### src/rtl/carry_event_counter.sv
// Counts rising edges of an upstream 4-bit counter's carry, with a threshold alarm,
// a sticky wrap flag and a capture/acknowledge snapshot of {ovf_count, cnt_in}.
module carry_event_counter #(
  parameter int unsigned OVF_W = 8
) (
  input  logic             clock,
  input  logic             clear,
  input  logic [0:3]       cnt_in,
  input  logic             carry_in,
  input  logic             enable,
  input  logic             thr_load,
  input  logic [0:OVF_W-1] thr_in,
  input  logic             capture,
  input  logic             ack,
  output logic [0:OVF_W-1] ovf_count,
  output logic [0:OVF_W+3] snap,
  output logic             snap_valid,
  output logic             alarm,
  output logic             ovf_wrap
);

  localparam int unsigned CNT_W  = 4;
  localparam int unsigned SNAP_W = OVF_W + CNT_W;
  localparam logic [OVF_W-1:0] OVF_MAX = '1;

  typedef enum logic {
    S_IDLE = 1'b0,
    S_HOLD = 1'b1
  } state_t;

  state_t r_state;
  state_t w_state_nxt;
  logic   w_snap_load;

  logic [CNT_W-1:0]  w_cnt;
  logic [OVF_W-1:0]  w_thr;
  logic [OVF_W-1:0]  r_ovf;
  logic [OVF_W-1:0]  r_thr;
  logic [OVF_W-1:0]  w_ovf_inc;
  logic [SNAP_W-1:0] r_snap;
  logic              r_carry_d;
  logic              r_alarm;
  logic              r_wrap;
  logic              r_snap_valid;
  logic              w_event;

  // Ascending-range ports carry the LSB at index 0; map them onto numeric vectors.
  always_comb begin
    for (int i = 0; i < CNT_W; i++) w_cnt[i] = cnt_in[i];
    for (int i = 0; i < OVF_W; i++) w_thr[i] = thr_in[i];
    for (int i = 0; i < OVF_W; i++) ovf_count[i] = r_ovf[i];
    for (int i = 0; i < SNAP_W; i++) snap[i] = r_snap[i];
  end

  assign snap_valid = r_snap_valid;
  assign alarm      = r_alarm;
  assign ovf_wrap   = r_wrap;

  assign w_event   = carry_in & ~r_carry_d & enable;
  assign w_ovf_inc = r_ovf + OVF_W'(1);

  // Event counter, threshold alarm and wrap flag.
  always_ff @(posedge clock) begin
    if (clear) begin
      r_carry_d <= 1'b0;
      r_ovf     <= '0;
      r_thr     <= '0;
      r_alarm   <= 1'b0;
      r_wrap    <= 1'b0;
    end else begin
      r_carry_d <= carry_in;
      if (w_event) begin
        r_ovf <= w_ovf_inc;
        if (r_ovf == OVF_MAX) r_wrap <= 1'b1;
      end
      if (thr_load) begin
        r_thr   <= w_thr;
        r_alarm <= 1'b0;
      end else if (w_event && (r_thr != '0) && (w_ovf_inc == r_thr)) begin
        r_alarm <= 1'b1;
      end
    end
  end

  // Capture FSM state and snapshot registers.
  always_ff @(posedge clock) begin
    if (clear) begin
      r_state      <= S_IDLE;
      r_snap_valid <= 1'b0;
      r_snap       <= '0;
    end else begin
      r_state      <= w_state_nxt;
      r_snap_valid <= (w_state_nxt == S_HOLD);
      if (w_snap_load) r_snap <= {r_ovf, w_cnt};
    end
  end

  // Capture only from IDLE; ack releases HOLD even when capture is also high.
  always_comb begin
    w_state_nxt = r_state;
    w_snap_load = 1'b0;
    case (r_state)
      S_IDLE: begin
        if (capture) begin
          w_state_nxt = S_HOLD;
          w_snap_load = 1'b1;
        end
      end
      S_HOLD: begin
        if (ack) w_state_nxt = S_IDLE;
      end
      default: w_state_nxt = S_IDLE;
    endcase
  end

endmodule

### config.mk
export PLATFORM = ihp-sg13g2
export DESIGN_NAME = carry_event_counter
export DESIGN_NICKNAME = d
export VERILOG_FILES = /design/src/rtl/carry_event_counter.sv
export SDC_FILE = /design/constraint.sdc
export NUM_CORES = 1
export LEC_CHECK = 0
export CELL_PAD_IN_SITES_DETAIL_PLACEMENT = 0
export CELL_PAD_IN_SITES_GLOBAL_PLACEMENT = 1
export CORE_UTILIZATION = 45
export CTS_BUF_LIST = sg13g2_buf_2 sg13g2_buf_4 sg13g2_buf_8
export DETAILED_ROUTE_END_ITERATION = 8
export DONT_BUFFER_PORTS = 1
export HOLD_SLACK_MARGIN = 0.15
export PLACE_DENSITY_LB_ADDON = 0.1
export SYNTH_ARGS = -nofsm -noshare
export SYNTH_HDL_FRONTEND = slang
export SYNTH_SLANG_ARGS = --single-unit
### constraint.sdc
create_clock -name clock -period 2 [get_ports clock]
set_clock_uncertainty 0.15 [all_clocks]
set_input_delay 0.4 -clock clock [delete_from_list [all_inputs] [get_ports clock]]
set_output_delay 0.4 -clock clock [all_outputs]
set_load 0.01 [all_outputs]
# ---- Word-level counts from Yosys, hierarchy flattened
# Index checks and enable logic that the tools add are counted.
dict set report classes {
  eq_ne 2
  n_bitwise 4
  n_mux 4
  n_reduce_logical 5
  addsub 1
}
# op count
set op_table {}
lappend op_table {{adder 8 x 1 -> 8 bit, second input constant} 1}
lappend op_table {{equality test 8 bit} 1}
lappend op_table {{equality test 8 bit, second input constant} 1}
lappend op_table {{nonzero test 8 bit} 1}
lappend op_table {{two-way mux 1 bit} 3}
lappend op_table {{AND 1 bit} 2}
lappend op_table {{logical AND 1 bit} 2}
lappend op_table {{NOT 1 bit} 2}
lappend op_table {{case mux 1 bit (2 select lines)} 1}
lappend op_table {{AND reduction 2 bit} 1}
lappend op_table {{OR reduction 2 bit} 1}
dict set report word_totals {
  elab_cells 23
  reg_bits 32
  inputBits 19
  output_inout_bits 23
}

# ---- Depth between registers and ports, before layout
# Gate-level depths: netlist (run 1).
dict set report logic_depth {
  depth_word 5
  mapped_depth 6
  depth_no_buf 5
}

# ---- Worst setup path before layout (run 1)
# No wires, ideal clock.
dict set report synth_path {
  path_kind {input-to-reg}
  from {input port carry_in}
  to {register r_ovf[7]}
  path_buffers 0
  t_required_ns 1.726
  path_stages 5
  t_arrival_ns 1.006
  slack_ns 0.720
  setup_ns 0.124
  path_cell_list {nand3b_1 > nor3_2 > and3_1 > xnor2_1 > nor2_1}
}
dict set report synth_via {
  elab_chain_cells 2
}
# item line
set synth_lines {}
lappend synth_lines {{start, declared} 9} ;# input logic carry_in,
lappend synth_lines {{AND 1 bit (2 in series)} 59} ;# assign w_event = carry_in & ~r_carry_d & enable;
lappend synth_lines {{end signal, assigned} 73} ;# r_ovf <= w_ovf_inc;
lappend synth_lines {{end, declared} 37} ;# logic [OVF_W-1:0] r_ovf;
# No other way between the ends.
# A chain may end at the register's enable or synchronous reset.

# ---- Worst setup path in the final report (run 1)
dict set report layout_path {
  from {register r_ovf[1]}
  to {register r_alarm, in the netlist alarm}
}
dict set report layout_via {
  elab_chain_cells 3
}
# item line
set layout_lines {}
lappend layout_lines {{adder 8 x 1 -> 8 bit} 60} ;# assign w_ovf_inc = r_ovf + OVF_W'(1);
lappend layout_lines {{equality test 8 bit} 79} ;# end else if (w_event && (r_thr != '0) && (w_ovf_inc == r_thr)) begin
lappend layout_lines {{logical AND 1 bit} 79}
lappend layout_lines {{end signal, assigned} 68} ;# r_alarm <= 1'b0;
lappend layout_lines {{end signal, assigned} 78} ;# r_alarm <= 1'b0;
lappend layout_lines {{end signal, assigned} 80} ;# r_alarm <= 1'b1;
lappend layout_lines {{end, declared} 42} ;# logic r_alarm;
# No other way between the ends.

==> results of run 1 <==
[placed cells by master (no fill, tap or decap)]
cell type      instances
and4_1                 1
nand3b_1               1
nor3_1                 5
a22oi_1                1
dlygate4sd3_1         22
buf_4                  9
nor2b_1                2
and3_1                 1
o21ai_1                2
or2_1                  1
mux2_1                 2
xnor2_1               10
or2_2                  1
dfrbpq_1              32
nor3_2                 2
xor2_1                 6
inv_1                  3
nand2b_1              13
tiehi                 32
nand2_1               39
nor4_1                 2
a221oi_1               1
nand4_1                2
buf_1                  8
a21oi_1               23
nand3_1                1
nor2_1                14
[layer usage]
metal / up-vias / share of wire (%) / wire, um
Metal1: 696 / - / -
Metal3: 4 / 45 / 2270
Metal4: 0 / 0.40 / 20
Metal5: - / 0 / 0
Metal2: 564 / 55 / 2760
[critical path: stages (launching register included)]
cell and delay, ns:
dfrbpq_1 0.28, nand3_1 0.32, nor3_2 0.15, xnor2_1 0.11, nand4_1 0.13, a221oi_1 0.17
[power groups by stage]
stage	logic, W	registers (W)	clock network (W)
floorplan	0.0000482	0.000905	0
global placement	0.0000472	0.000908	0
detailed placement	0.0000484	0.000909	0
CTS	0.0000795	0.000899	0.000315
global route	0.0000932	0.000900	0.000338
finish	0.0000825	0.000899	0.000302
[registers in the layout, summed over array words and instances (netlist names)]
name and flops:
snap_valid 1, r_ovf 8, r_thr 8, r_snap 12, r_carry_d 1, alarm 1
ovf_wrap 1
[cell type report]
| class | instances | area (um2) | share of cell area, % |
|---|---|---|---|
| Clock buffer | 9 | 131 | 3.63 |
| Inverter | 3 | 16.3 | 0.454 |
| Multi-Input combinational cell | 130 | 1230 | 34.3 |
| Sequential cell | 32 | 1570 | 43.6 |
| Timing Repair Buffer | 30 | 417 | 11.6 |
| Tie cell | 32 | 232 | 6.46 |
[through the flow]
step           power, W  instances
2_1_floorplan  0.000953        205
3_3_place_gp   0.000956        200
3_5_place_dp   0.000957        200
4_1_cts         0.00129        231
5_1_grt         0.00133        236
6_report        0.00128        236
[logic make-up (layout without fill, tap and decap cells)]
| group | after synthesis | count (layout) |
|---|---|---|
| simple gates | 85 | 85 |
| flops | 32 | 32 |
| compound gates | 27 | 27 |
| xor+xnor | 16 | 16 |
| buf+inv | 11 | 42 |
| mux | 2 | 2 |
| other cells | 1 | 32 |
[repair_timing]
item	4_1_cts	5_1_grt
setup endpoints to repair	0	0
gates resized for setup	0	0
hold endpoints to repair	31	0
hold buffers	22	0
[path summary, 6_finish.rpt]
kind                               start        to  cells past startpoint
worst max register to register  r_ovf[1]     alarm                      5
worst min-delay path            r_thr[3]  r_thr[3]                      2
worst max-delay path            r_ovf[1]     alarm                      5
worst min register to register  r_thr[3]  r_thr[3]                      2
==> implementation parameters, run 1 <==
Parameter                              Value

Global routing
  Pin count of the biggest net entering global routing ... 32
  Number of antenna violations at the first check in global routing ... 0
  Number of global-route vias before repair ... 1311
  GR Metal3 Demand/Resource ... 9.00%
  Metal4 Use GR ... 0%
  Grt peak-use layer ... Metal2
  Leftover overflow at the end of global routing ... 0
  Total track usage ... 5.68%
  First-pass GRT wire length ... 7910 um
  Routing usage on Metal2 ... 14.4%

Run
  Count of maximum capacitance violations ... 0

Synthesis
  Cell type with the highest aggregate area in the netlist ... dfrbpq_1
  Number of synthesized register bits ... 32
  Post-synth top cells ... nand2_1 (39), dfrbpq_1 (32), a21oi_1 (23)
  Synthesized-area fraction occupied by xor and xnor cells ... 8.04%
  Post-Synthesis Cell Area ... 0.00289 mm2
  Synth area leaders ... dfrbpq_1 (54%), nand2_1 (9.8%), a21oi_1 (7.2%), xnor2_1 (5.0%), nand2b_1 (4.1%)
  Syn_area_per_cell ... 16.6 um2
  Area share of and/or/nand/nor cells after synthesis ... 24.6%
  Distinct cell type count of the synthesized netlist ... 27
  Share of the yosys chip area belonging to registers ... 54.2%
  Yosys warning total ... 1
  Fraction of synthesized area in multiplexers ... 1.26%
  Most frequent cell after synthesis ... nand2_1
  Main combinational cell family by area after synthesis ... simple AND/OR/NAND/NOR gates
  Area fraction of the dominant cell type after synthesis ... 54.2%
  Most common flop cell mapped by yosys ... dfrbpq_1
  Gate count after technology mapping ... 174
  Share of the synthesized area in compound gates (AO/OA/AOI/OAI) ... 8.72%

Die
  Initial core utilization ... 48.0%
  Number of well-tap cells placed ... 0
  Number of placement rows ... 20
  Total die area ... 0.0133 mm2
  Ports placed on the boundary ... 42
  Chip width ... 115 um
  Area of the placeable core ... 0.00602 mm2
  Y dimension of the die ... 115 um

Pwr
  Sw Ratio ... 14.6%
  Maximum vdd drop ... 3360 uV
  Power share of the combinational group ... 6.4%
  Fraction of power consumed by the clock network ... 23.5%
  Switching component of the power ... 0.000187 W
  Cell Pwr Density ... 357 mW/mm2
  LEAKAGE ... 169 nW
  Part of the power in registers ... 70.0%
  Internal Power ... 0.00110 W

CTS
  Inserted Clock Buffers ... 9
  Clock root buffer ... buf_4
  Post-CTS setup-driven buffer insertion count ... 0
  TritonCTS clock tree ... built
  Clock latency of the later-clocked register in the worst-skew pair ... 0.22 ns
  Count of clock tree sinks ... 32
  H-tree depth reported by CTS ... 3
  Clock transition at the registers of the reported paths ... 0.04 ns
  Number of buffers on the longest clock path ... 2

Finish
  Ant. Diodes ... 0
  Final core utilization ... 59.7%
  Number of fill cells ... 326
  Area of all placed cells without fillers ... 0.00360 mm2
  Area growth syn-to-layout ... 24.4%
  Proportion of layout cells with a drive suffix above 1 ... 5.08%
  Total number of nets in the final design ... 257

Worst setup path
  Required time of the critical path ... 1.93 ns
  Element type at the critical path end ... flop
  Data arrival time of the worst path ... 1.38 ns
  CP startpoint kind ... flop
  Type of the setup path with the least slack ... reg2reg
  Register-to-register setup slack ... 0.55 ns
  Maximum fanout along the worst path ... 7

STA
  Period utilization ... 72.6%
  Unrepaired setup endpoints after global routing ... no
  Hold slack final ... 0.172 ns
  Final setup margin ... 0.548 ns
  Final-report max-slew violation count ... 0
  Transition time of the tightest slew-check pin ... 0.307 ns
  Post-route minimum period ... 1.45 ns
  Final setup violation count ... 0
  Number of failing hold endpoints at the final stage ... 0
  Normalized max-slew margin ... 87.8%
  Pins over their fanout limit ... 0
  Aggregate negative setup slack ... 0 ns
  Highest achievable clock rate ... 0.689 GHz

Route
  Vias/cell ... 5.36
  Number of vias in the routed layout ... 1264
  Remaining antenna violation count ... 0
  DRC violations left ... 0
  Detailed Routing Iterations Pass 1 ... 3
  DRT iter0 DRCs ... 73
  Total wire length after detailed routing ... 5050 um
  Final routed wire length divided by cell count ... 21.4 um

Run status
  Outcome ... complete, no violations

Placed design
  Estimated wirelength of the detail-placed design ... 3650 um
  Final RePlAce weighted congestion ... 0.477
  Cell area after placement ... 0.00307 mm2
  Worst Setup Slack post-DPL ... 0.536 ns
  Number of port buffers ... 0

Hold path
  Classification of the worst-slack hold path ... reg2reg
Power figures use the tool's default switching activity.
==> run 2, diff against run 1 <==
- clock period: 2 -> 1.2 ns (I/O delays scaled with it)
==> run 2 against run 1 <==
Against the previous run:
- the run now ends with negative hold slack, negative setup slack unresolved
- design area is 1.3% lower
- setup slack worse by 0.56 ns
- first-iteration DRC count is 34% lower
- critical endpoint unchanged
- largest power group unchanged
==> implementation parameters, run 2 (same netlist as run 1, synthesis figures left out) <==
Parameter                              Value

Die
  Number of well-tap cells placed ... 0 (unchanged)
  Initial core utilization ... 48.0% (unchanged)
  Number of placement rows ... 20 (unchanged)
  Total die area ... 0.0133 mm2 (unchanged)
  Y dimension of the die ... 115 um (unchanged)
  Ports placed on the boundary ... 42 (unchanged)
  Area of the placeable core ... 0.00602 mm2 (unchanged)
  Chip width ... 115 um (unchanged)

STA
  Hold slack final ... -0.0810 ns (-0.253 ns)
  Normalized max-slew margin ... 92.9% (+5.1 points)
  Highest achievable clock rate ... 0.822 GHz (+19%)
  Unrepaired setup endpoints after global routing ... yes
  Final setup margin ... -0.0159 ns (-0.564 ns)
  Number of failing hold endpoints at the final stage ... 21 (+21)
  Period utilization ... 101% (+29 points)
  Transition time of the tightest slew-check pin ... 0.179 ns (-0.127 ns)
  Pins over their fanout limit ... 0 (unchanged)
  Final-report max-slew violation count ... 0 (unchanged)
  Final setup violation count ... 1 (+1)
  Post-route minimum period ... 1.22 ns (-0.236 ns)

Pwr
  Part of the power in registers ... 70.3% (+0.3 points)
  Fraction of power consumed by the clock network ... 24.1% (+0.6 points)
  LEAKAGE ... 171 nW (+1.2%)
  Switching component of the power ... 0.000314 W (+68%)
  Maximum vdd drop ... 4030 uV (+20%)
  Sw Ratio ... 14.7% (+0.14 points)
  Cell Pwr Density ... 601 mW/mm2 (+68%)
  Power share of the combinational group ... 5.6% (-0.8 points)
  Internal Power ... 0.00182 W (+66%)

Finish
  Total number of nets in the final design ... 255 (-0.78%)
  Biggest regs ... r_snap: 12 flops, r_ovf: 8 flops, r_thr: 8 flops
  Proportion of layout cells with a drive suffix above 1 ... 8.97% (+3.9 points)
  Area of all placed cells without fillers ... 0.00355 mm2 (-1.3%)
  Commonest non-fill, non-tap cell in the layout ... nand2_1
  Number of flip-flops under the largest register name ... 12 (unchanged)
  Commonest non-fill, non-tap cells in the layout ... nand2_1 (39), tiehi (32), dfrbpq_1 (30)
  Area growth syn-to-layout ... 22.8%
  Number of fill cells ... 325 (-0.31%)
  Register bank with the most flops ... r_snap
  Ant. Diodes ... 0 (unchanged)

CTS
  Clock root buffer ... buf_4
  Number of buffers on the longest clock path ... 2 (unchanged)
  Clock latency of the later-clocked register in the worst-skew pair ... 0.22 ns (about the same)
  Clock transition at the registers of the reported paths ... 0.04 ns (about the same)
  Inserted Clock Buffers ... 9 (unchanged)
  TritonCTS clock tree ... built
  CTS hold repair buffers ... 11 (-50%)
  Count of clock tree sinks ... 32 (unchanged)
  H-tree depth reported by CTS ... 3 (unchanged)

Placed design
  Number of port buffers ... 0 (unchanged)
  Worst Setup Slack post-DPL ... -0.0224 ns (-0.558 ns)
  Estimated wirelength of the detail-placed design ... 3930 um (+7.6%)
  Final RePlAce weighted congestion ... 0.478 (about the same)
  Cell area after placement ... 0.00320 mm2 (+4.1%)

Run
  Count of maximum capacitance violations ... 0 (unchanged)

Global routing
  Leftover overflow at the end of global routing ... 0 (unchanged)
  Number of global-route vias before repair ... 1307 (-0.31%)
  Total track usage ... 5.76% (+0.072 points)
  Pin count of the biggest net entering global routing ... 33 (+3.1%)
  Number of antenna violations at the first check in global routing ... 0 (unchanged)
  First-pass GRT wire length ... 8110 um (+2.5%)

Route
  DRT iter0 DRCs ... 48 (-34%)
  Metal3 wire len ... 2390 um (+5.3%)
  Vias/cell ... 5.38 (+0.46%)
  Number of vias in the routed layout ... 1259 (-0.40%)
  Highest metal used ... Metal5
  Metal4 WL post-DR ... 8 um (-60%)
  Final routed wire length divided by cell count ... 22.5 um (+5.1%)
  DRC violations left ... 0 (unchanged)
  Detailed Routing Iterations Pass 1 ... 4 (+1)
  Total wire length after detailed routing ... 5260 um (+4.2%)
  Routed length on Metal2 ... 2860 um (+3.6%)
  Remaining antenna violation count ... 0 (unchanged)

Worst setup path
  Maximum fanout along the worst path ... 6 (-1)
  Type of the setup path with the least slack ... reg2reg
  CP startpoint kind ... flop
  Data arrival time of the worst path ... 1.15 ns (-0.23 ns)
  Required time of the critical path ... 1.13 ns (-0.80 ns)
  Element type at the critical path end ... flop

Run status
  Violated checks ... negative hold slack, negative setup slack
  Outcome ... complete, but fails checks

Hold path
  Classification of the worst-slack hold path ... in2reg
-- run 2: what timing repair did --
item,in CTS,in global routing
pin swaps,5,5
endpoints found under the setup margin,1,5
endpoints found under the hold margin,32,22
gates resized for setup,2,3
setup buffers,2,1
-- run 2: final timing paths --
check	cells after the start	slack, ns	to	start
worst max-delay path	6	-0.02	alarm	r_ovf[1]
worst min-delay path	1	-0.08	r_snap[5]	clear
worst max register to register	6	-0.02	alarm	r_ovf[1]
worst min register to register	2	0.17	ovf_wrap	ovf_wrap
-- run 2: routing by layer --
metal / up-vias / global-route usage [%]
Metal5: - / 0
Metal4: 2 / 0
Metal3: 6 / 9.28
Metal2: 561 / 14.3
Metal1: 690 / -
-- run 2: critical path: stages (launching register included) --
cell and delay, ns:
dfrbpq_2 0.22, nand3_1 0.11, buf_4 0.12, nor3_2 0.09, xnor2_1 0.11, nand4_1 0.13
a221oi_1 0.15
-- run 2: power by group through the flow --
stage	Clock (W)	Sequential [W]	Combinational [W]
final	0.000514	0.00150	0.000120
after global routing	0.000565	0.00150	0.000134
after CTS	0.000528	0.00150	0.000117
after detailed placement	0	0.00151	0.0000937
after global placement	0	0.00151	0.0000909
after floorplan	0	0.00151	0.0000802
-- run 2: per-stage QoR --
stage	instances	TNS, ns	util (%)	hold WS [ns]	power (W)
floorplan	205	0	-	0.137	0.00159
global placement	212	0	53.1	0.154	0.00160
detailed placement	212	-0.0224	53.1	0.156	0.00161
CTS	233	0	58.6	-0.0798	0.00214
global route	234	-0.0790	58.9	-0.0858	0.00220
finish	234	-0.0159	58.9	-0.0810	0.00213
-- run 2: final cells by class --
class                      instances  area [um2]  area share (%)
clock buffer                       9         131            3.68
multi-input combinational        130        1240            35.0
timing repair buffer              28         357            10.1
tie                               32         232            6.54
sequential                        32        1570            44.3
inverter                           3        16.3           0.460
==> run 3, diff against run 2 <==
==> constraint.sdc (replaced) <==
create_clock -name clock -period 1.2 [get_ports clock]
set_clock_uncertainty 0.15 [all_clocks]
set_input_delay 0.18 -clock clock [delete_from_list [all_inputs] [get_ports clock]]
set_output_delay 0.18 -clock clock [all_outputs]
set_load 0.01 [all_outputs]
==> run 3 against run 2 <==
Against the previous run:
- first-iteration DRC count is 150% higher
- critical path depth is 1 lower
- setup slack worse by 0.018 ns
- the run still ends with negative hold slack, negative setup slack unresolved
- largest cell class unchanged
- combinational power is 3% higher
- sequential cell count stayed put
- sequential share of layout area is 0.074 points higher
- power hardly changed
- non-clock buffer count stayed put
==> implementation parameters, run 3 (same netlist as run 1, synthesis figures left out) <==
Parameter                              Value

Route
  Highest metal used ... Metal4
  DRC violations left ... 0 (unchanged)
  Metal3 wire len ... 2400 um (+0.29%)
  Vias/cell ... 5.32 (-1.0%)
  Number of vias in the routed layout ... 1246 (-1.0%)
  Remaining antenna violation count ... 0 (unchanged)
  Detailed Routing Iterations Pass 1 ... 3 (-1)
  DRT iter0 DRCs ... 118 (+150%)
  Final routed wire length divided by cell count ... 22.8 um (+1.5%)
  Total wire length after detailed routing ... 5340 um (+1.5%)
  Routed length on Metal2 ... 2910 um (+1.8%)
  Metal4 WL post-DR ... 32 um (+300%)

Global routing
  Pin count of the biggest net entering global routing ... 33 (unchanged)
  Total track usage ... 5.96% (+0.21 points)
  Leftover overflow at the end of global routing ... 0 (unchanged)
  Number of global-route vias before repair ... 1360 (+4.1%)
  Number of antenna violations at the first check in global routing ... 0 (unchanged)
  First-pass GRT wire length ... 8370 um (+3.3%)

CTS
  Count of clock tree sinks ... 32 (unchanged)
  Clock latency of the later-clocked register in the worst-skew pair ... 0.22 ns (about the same)
  Clock root buffer ... buf_4
  CTS hold repair buffers ... 11 (unchanged)
  Clock transition at the registers of the reported paths ... 0.04 ns (about the same)
  Inserted Clock Buffers ... 9 (unchanged)
  TritonCTS clock tree ... built
  Number of buffers on the longest clock path ... 2 (unchanged)
  H-tree depth reported by CTS ... 3 (unchanged)

Finish
  Commonest non-fill, non-tap cells in the layout ... nand2_1 (39), tiehi (32), dfrbpq_1 (29)
  Proportion of layout cells with a drive suffix above 1 ... 9.40% (+0.43 points)
  Flip-flop and latch area ... 0.00157 mm2 (+0.12%)
  Biggest regs ... r_snap: 12 flops, r_ovf: 8 flops, r_thr: 8 flops
  Number of flip-flops under the largest register name ... 12 (unchanged)
  Total number of nets in the final design ... 255 (unchanged)
  Commonest non-fill, non-tap cell in the layout ... nand2_1
  Post-route non-filler standard cell count ... 234 (unchanged)
  Register bank with the most flops ... r_snap
  Number of fill cells ... 335 (+3.1%)
  Ant. Diodes ... 0 (unchanged)
  Area growth syn-to-layout ... 22.7% (about the same)
  Multi-input combinational cell area ... 0.00125 mm2 (+0.73%)

Placed design
  Number of port buffers ... 0 (unchanged)
  Placed Instances ... 210 (-0.94%)
  Estimated wirelength of the detail-placed design ... 3940 um (+0.12%)
  Final RePlAce weighted congestion ... 0.476 (-0.31%)

Pwr
  LEAKAGE ... 169 nW (-1.3%)
  Sw Ratio ... 14.7% (-0.064 points)
  Fraction of power consumed by the clock network ... 23.9% (-0.2 points)
  Part of the power in registers ... 70.3% (about the same)
  Switching component of the power ... 0.000313 W (-0.39%)
  Power share of the combinational group ... 5.8% (+0.2 points)
  Internal Power ... 0.00182 W (+0.12%)
  Maximum vdd drop ... 4610 uV (+14%)
  Cell Pwr Density ... 601 mW/mm2 (+0.10%)

STA
  Pins over their fanout limit ... 0 (unchanged)
  Final setup violation count ... 1 (unchanged)
  Normalized max-slew margin ... 92.4% (-0.47 points)
  Period utilization ... 103% (+1.5 points)
  Hold slack final ... -0.139 ns (-0.0575 ns)
  Number of failing hold endpoints at the final stage ... 21 (unchanged)
  Final-report max-slew violation count ... 0 (unchanged)
  Post-route minimum period ... 1.23 ns (+0.0181 ns)
  Unrepaired setup endpoints after global routing ... yes
  Final setup margin ... -0.0340 ns (-0.0181 ns)
  Transition time of the tightest slew-check pin ... 0.191 ns (+0.0118 ns)
  Highest achievable clock rate ... 0.810 GHz (-1.5%)

Die
  Y dimension of the die ... 115 um (unchanged)
  Number of well-tap cells placed ... 0 (unchanged)
  Chip width ... 115 um (unchanged)
  Ports placed on the boundary ... 42 (unchanged)
  Total die area ... 0.0133 mm2 (unchanged)
  Initial core utilization ... 48.0% (unchanged)
  Number of placement rows ... 20 (unchanged)
  Area of the placeable core ... 0.00602 mm2 (unchanged)

Run status
  Violated checks ... negative hold slack, negative setup slack
  Outcome ... complete, but fails checks

Worst setup path
  Type of the setup path with the least slack ... reg2reg
  Data arrival time of the worst path ... 1.15 ns (about the same)
  Required time of the critical path ... 1.12 ns (about the same)
  Maximum fanout along the worst path ... 4 (-2)
  CP startpoint kind ... flop
  Element type at the critical path end ... flop

Run
  Count of maximum capacitance violations ... 0 (unchanged)

Hold path
  Classification of the worst-slack hold path ... in2reg
[run 3: per-layer routing]
layer   track usage [%]  vias to the layer above
Metal5                0                        -
Metal1                -                      691
Metal3             9.56                       12
Metal2             14.9                      543
Metal4                0                        0
[run 3: layout make-up]
| type | instances | share of cell area (%) |
|---|---|---|
| inverters | 3 | 0.460 |
| tie cells | 32 | 6.55 |
| multi-input cells | 130 | 35.2 |
| flip-flops and latches | 32 | 44.3 |
| repair buffers | 28 | 9.72 |
| clock buffers | 9 | 3.68 |
[run 3: power by group through the flow]
stage | logic [W] | registers, W | clock network [W]
final | 0.000124 | 0.00150 | 0.000510
after global routing | 0.000139 | 0.00150 | 0.000563
after CTS | 0.000115 | 0.00150 | 0.000526
after detailed placement | 0.0000913 | 0.00151 | 0
after global placement | 0.0000886 | 0.00151 | 0
after floorplan | 0.0000802 | 0.00151 | 0
[run 3: critical path, cell delays in order (launching register included)]
cell and delay [ns]:
dfrbpq_2 0.22, xnor2_1 0.11, mux2_1 0.19, nor3_2 0.10, nand4_1 0.14, a221oi_1 0.19
[run 3: worst paths after layout]
kind,start,to,slack (ns),depth (start not counted)
setup / recovery,r_ovf[1],alarm,-0.03,5
setup reg to reg,r_ovf[1],alarm,-0.03,5
hold / removal,clear,r_snap[5],-0.14,1
hold reg to reg,ovf_wrap,ovf_wrap,0.16,2
[run 3: per-stage QoR]
stage / TNS [ns] / area, um2 / power, W / worst slack [ns] / utilization, %
after detailed placement: -0.0691 / 3160 / 0.00160 / -0.0691 / 52.5
after global placement: 0 / 3160 / 0.00160 / 0.0146 / 52.5
after global routing: -0.169 / 3550 / 0.00220 / -0.124 / 58.9
after CTS: 0 / 3510 / 0.00214 / 0.00204 / 58.2
after floorplan: 0 / 3120 / 0.00159 / 0.0179 / -
final: -0.0340 / 3550 / 0.00213 / -0.0340 / 58.9
[run 3: timing repair]
action | 4_1_cts | 5_1_grt
setup buffers | 1 | 3
setup endpoints to repair | 1 | 7
pin swaps | 2 | 8
gates resized for setup | 4 | 3
hold endpoints to repair | 32 | 22
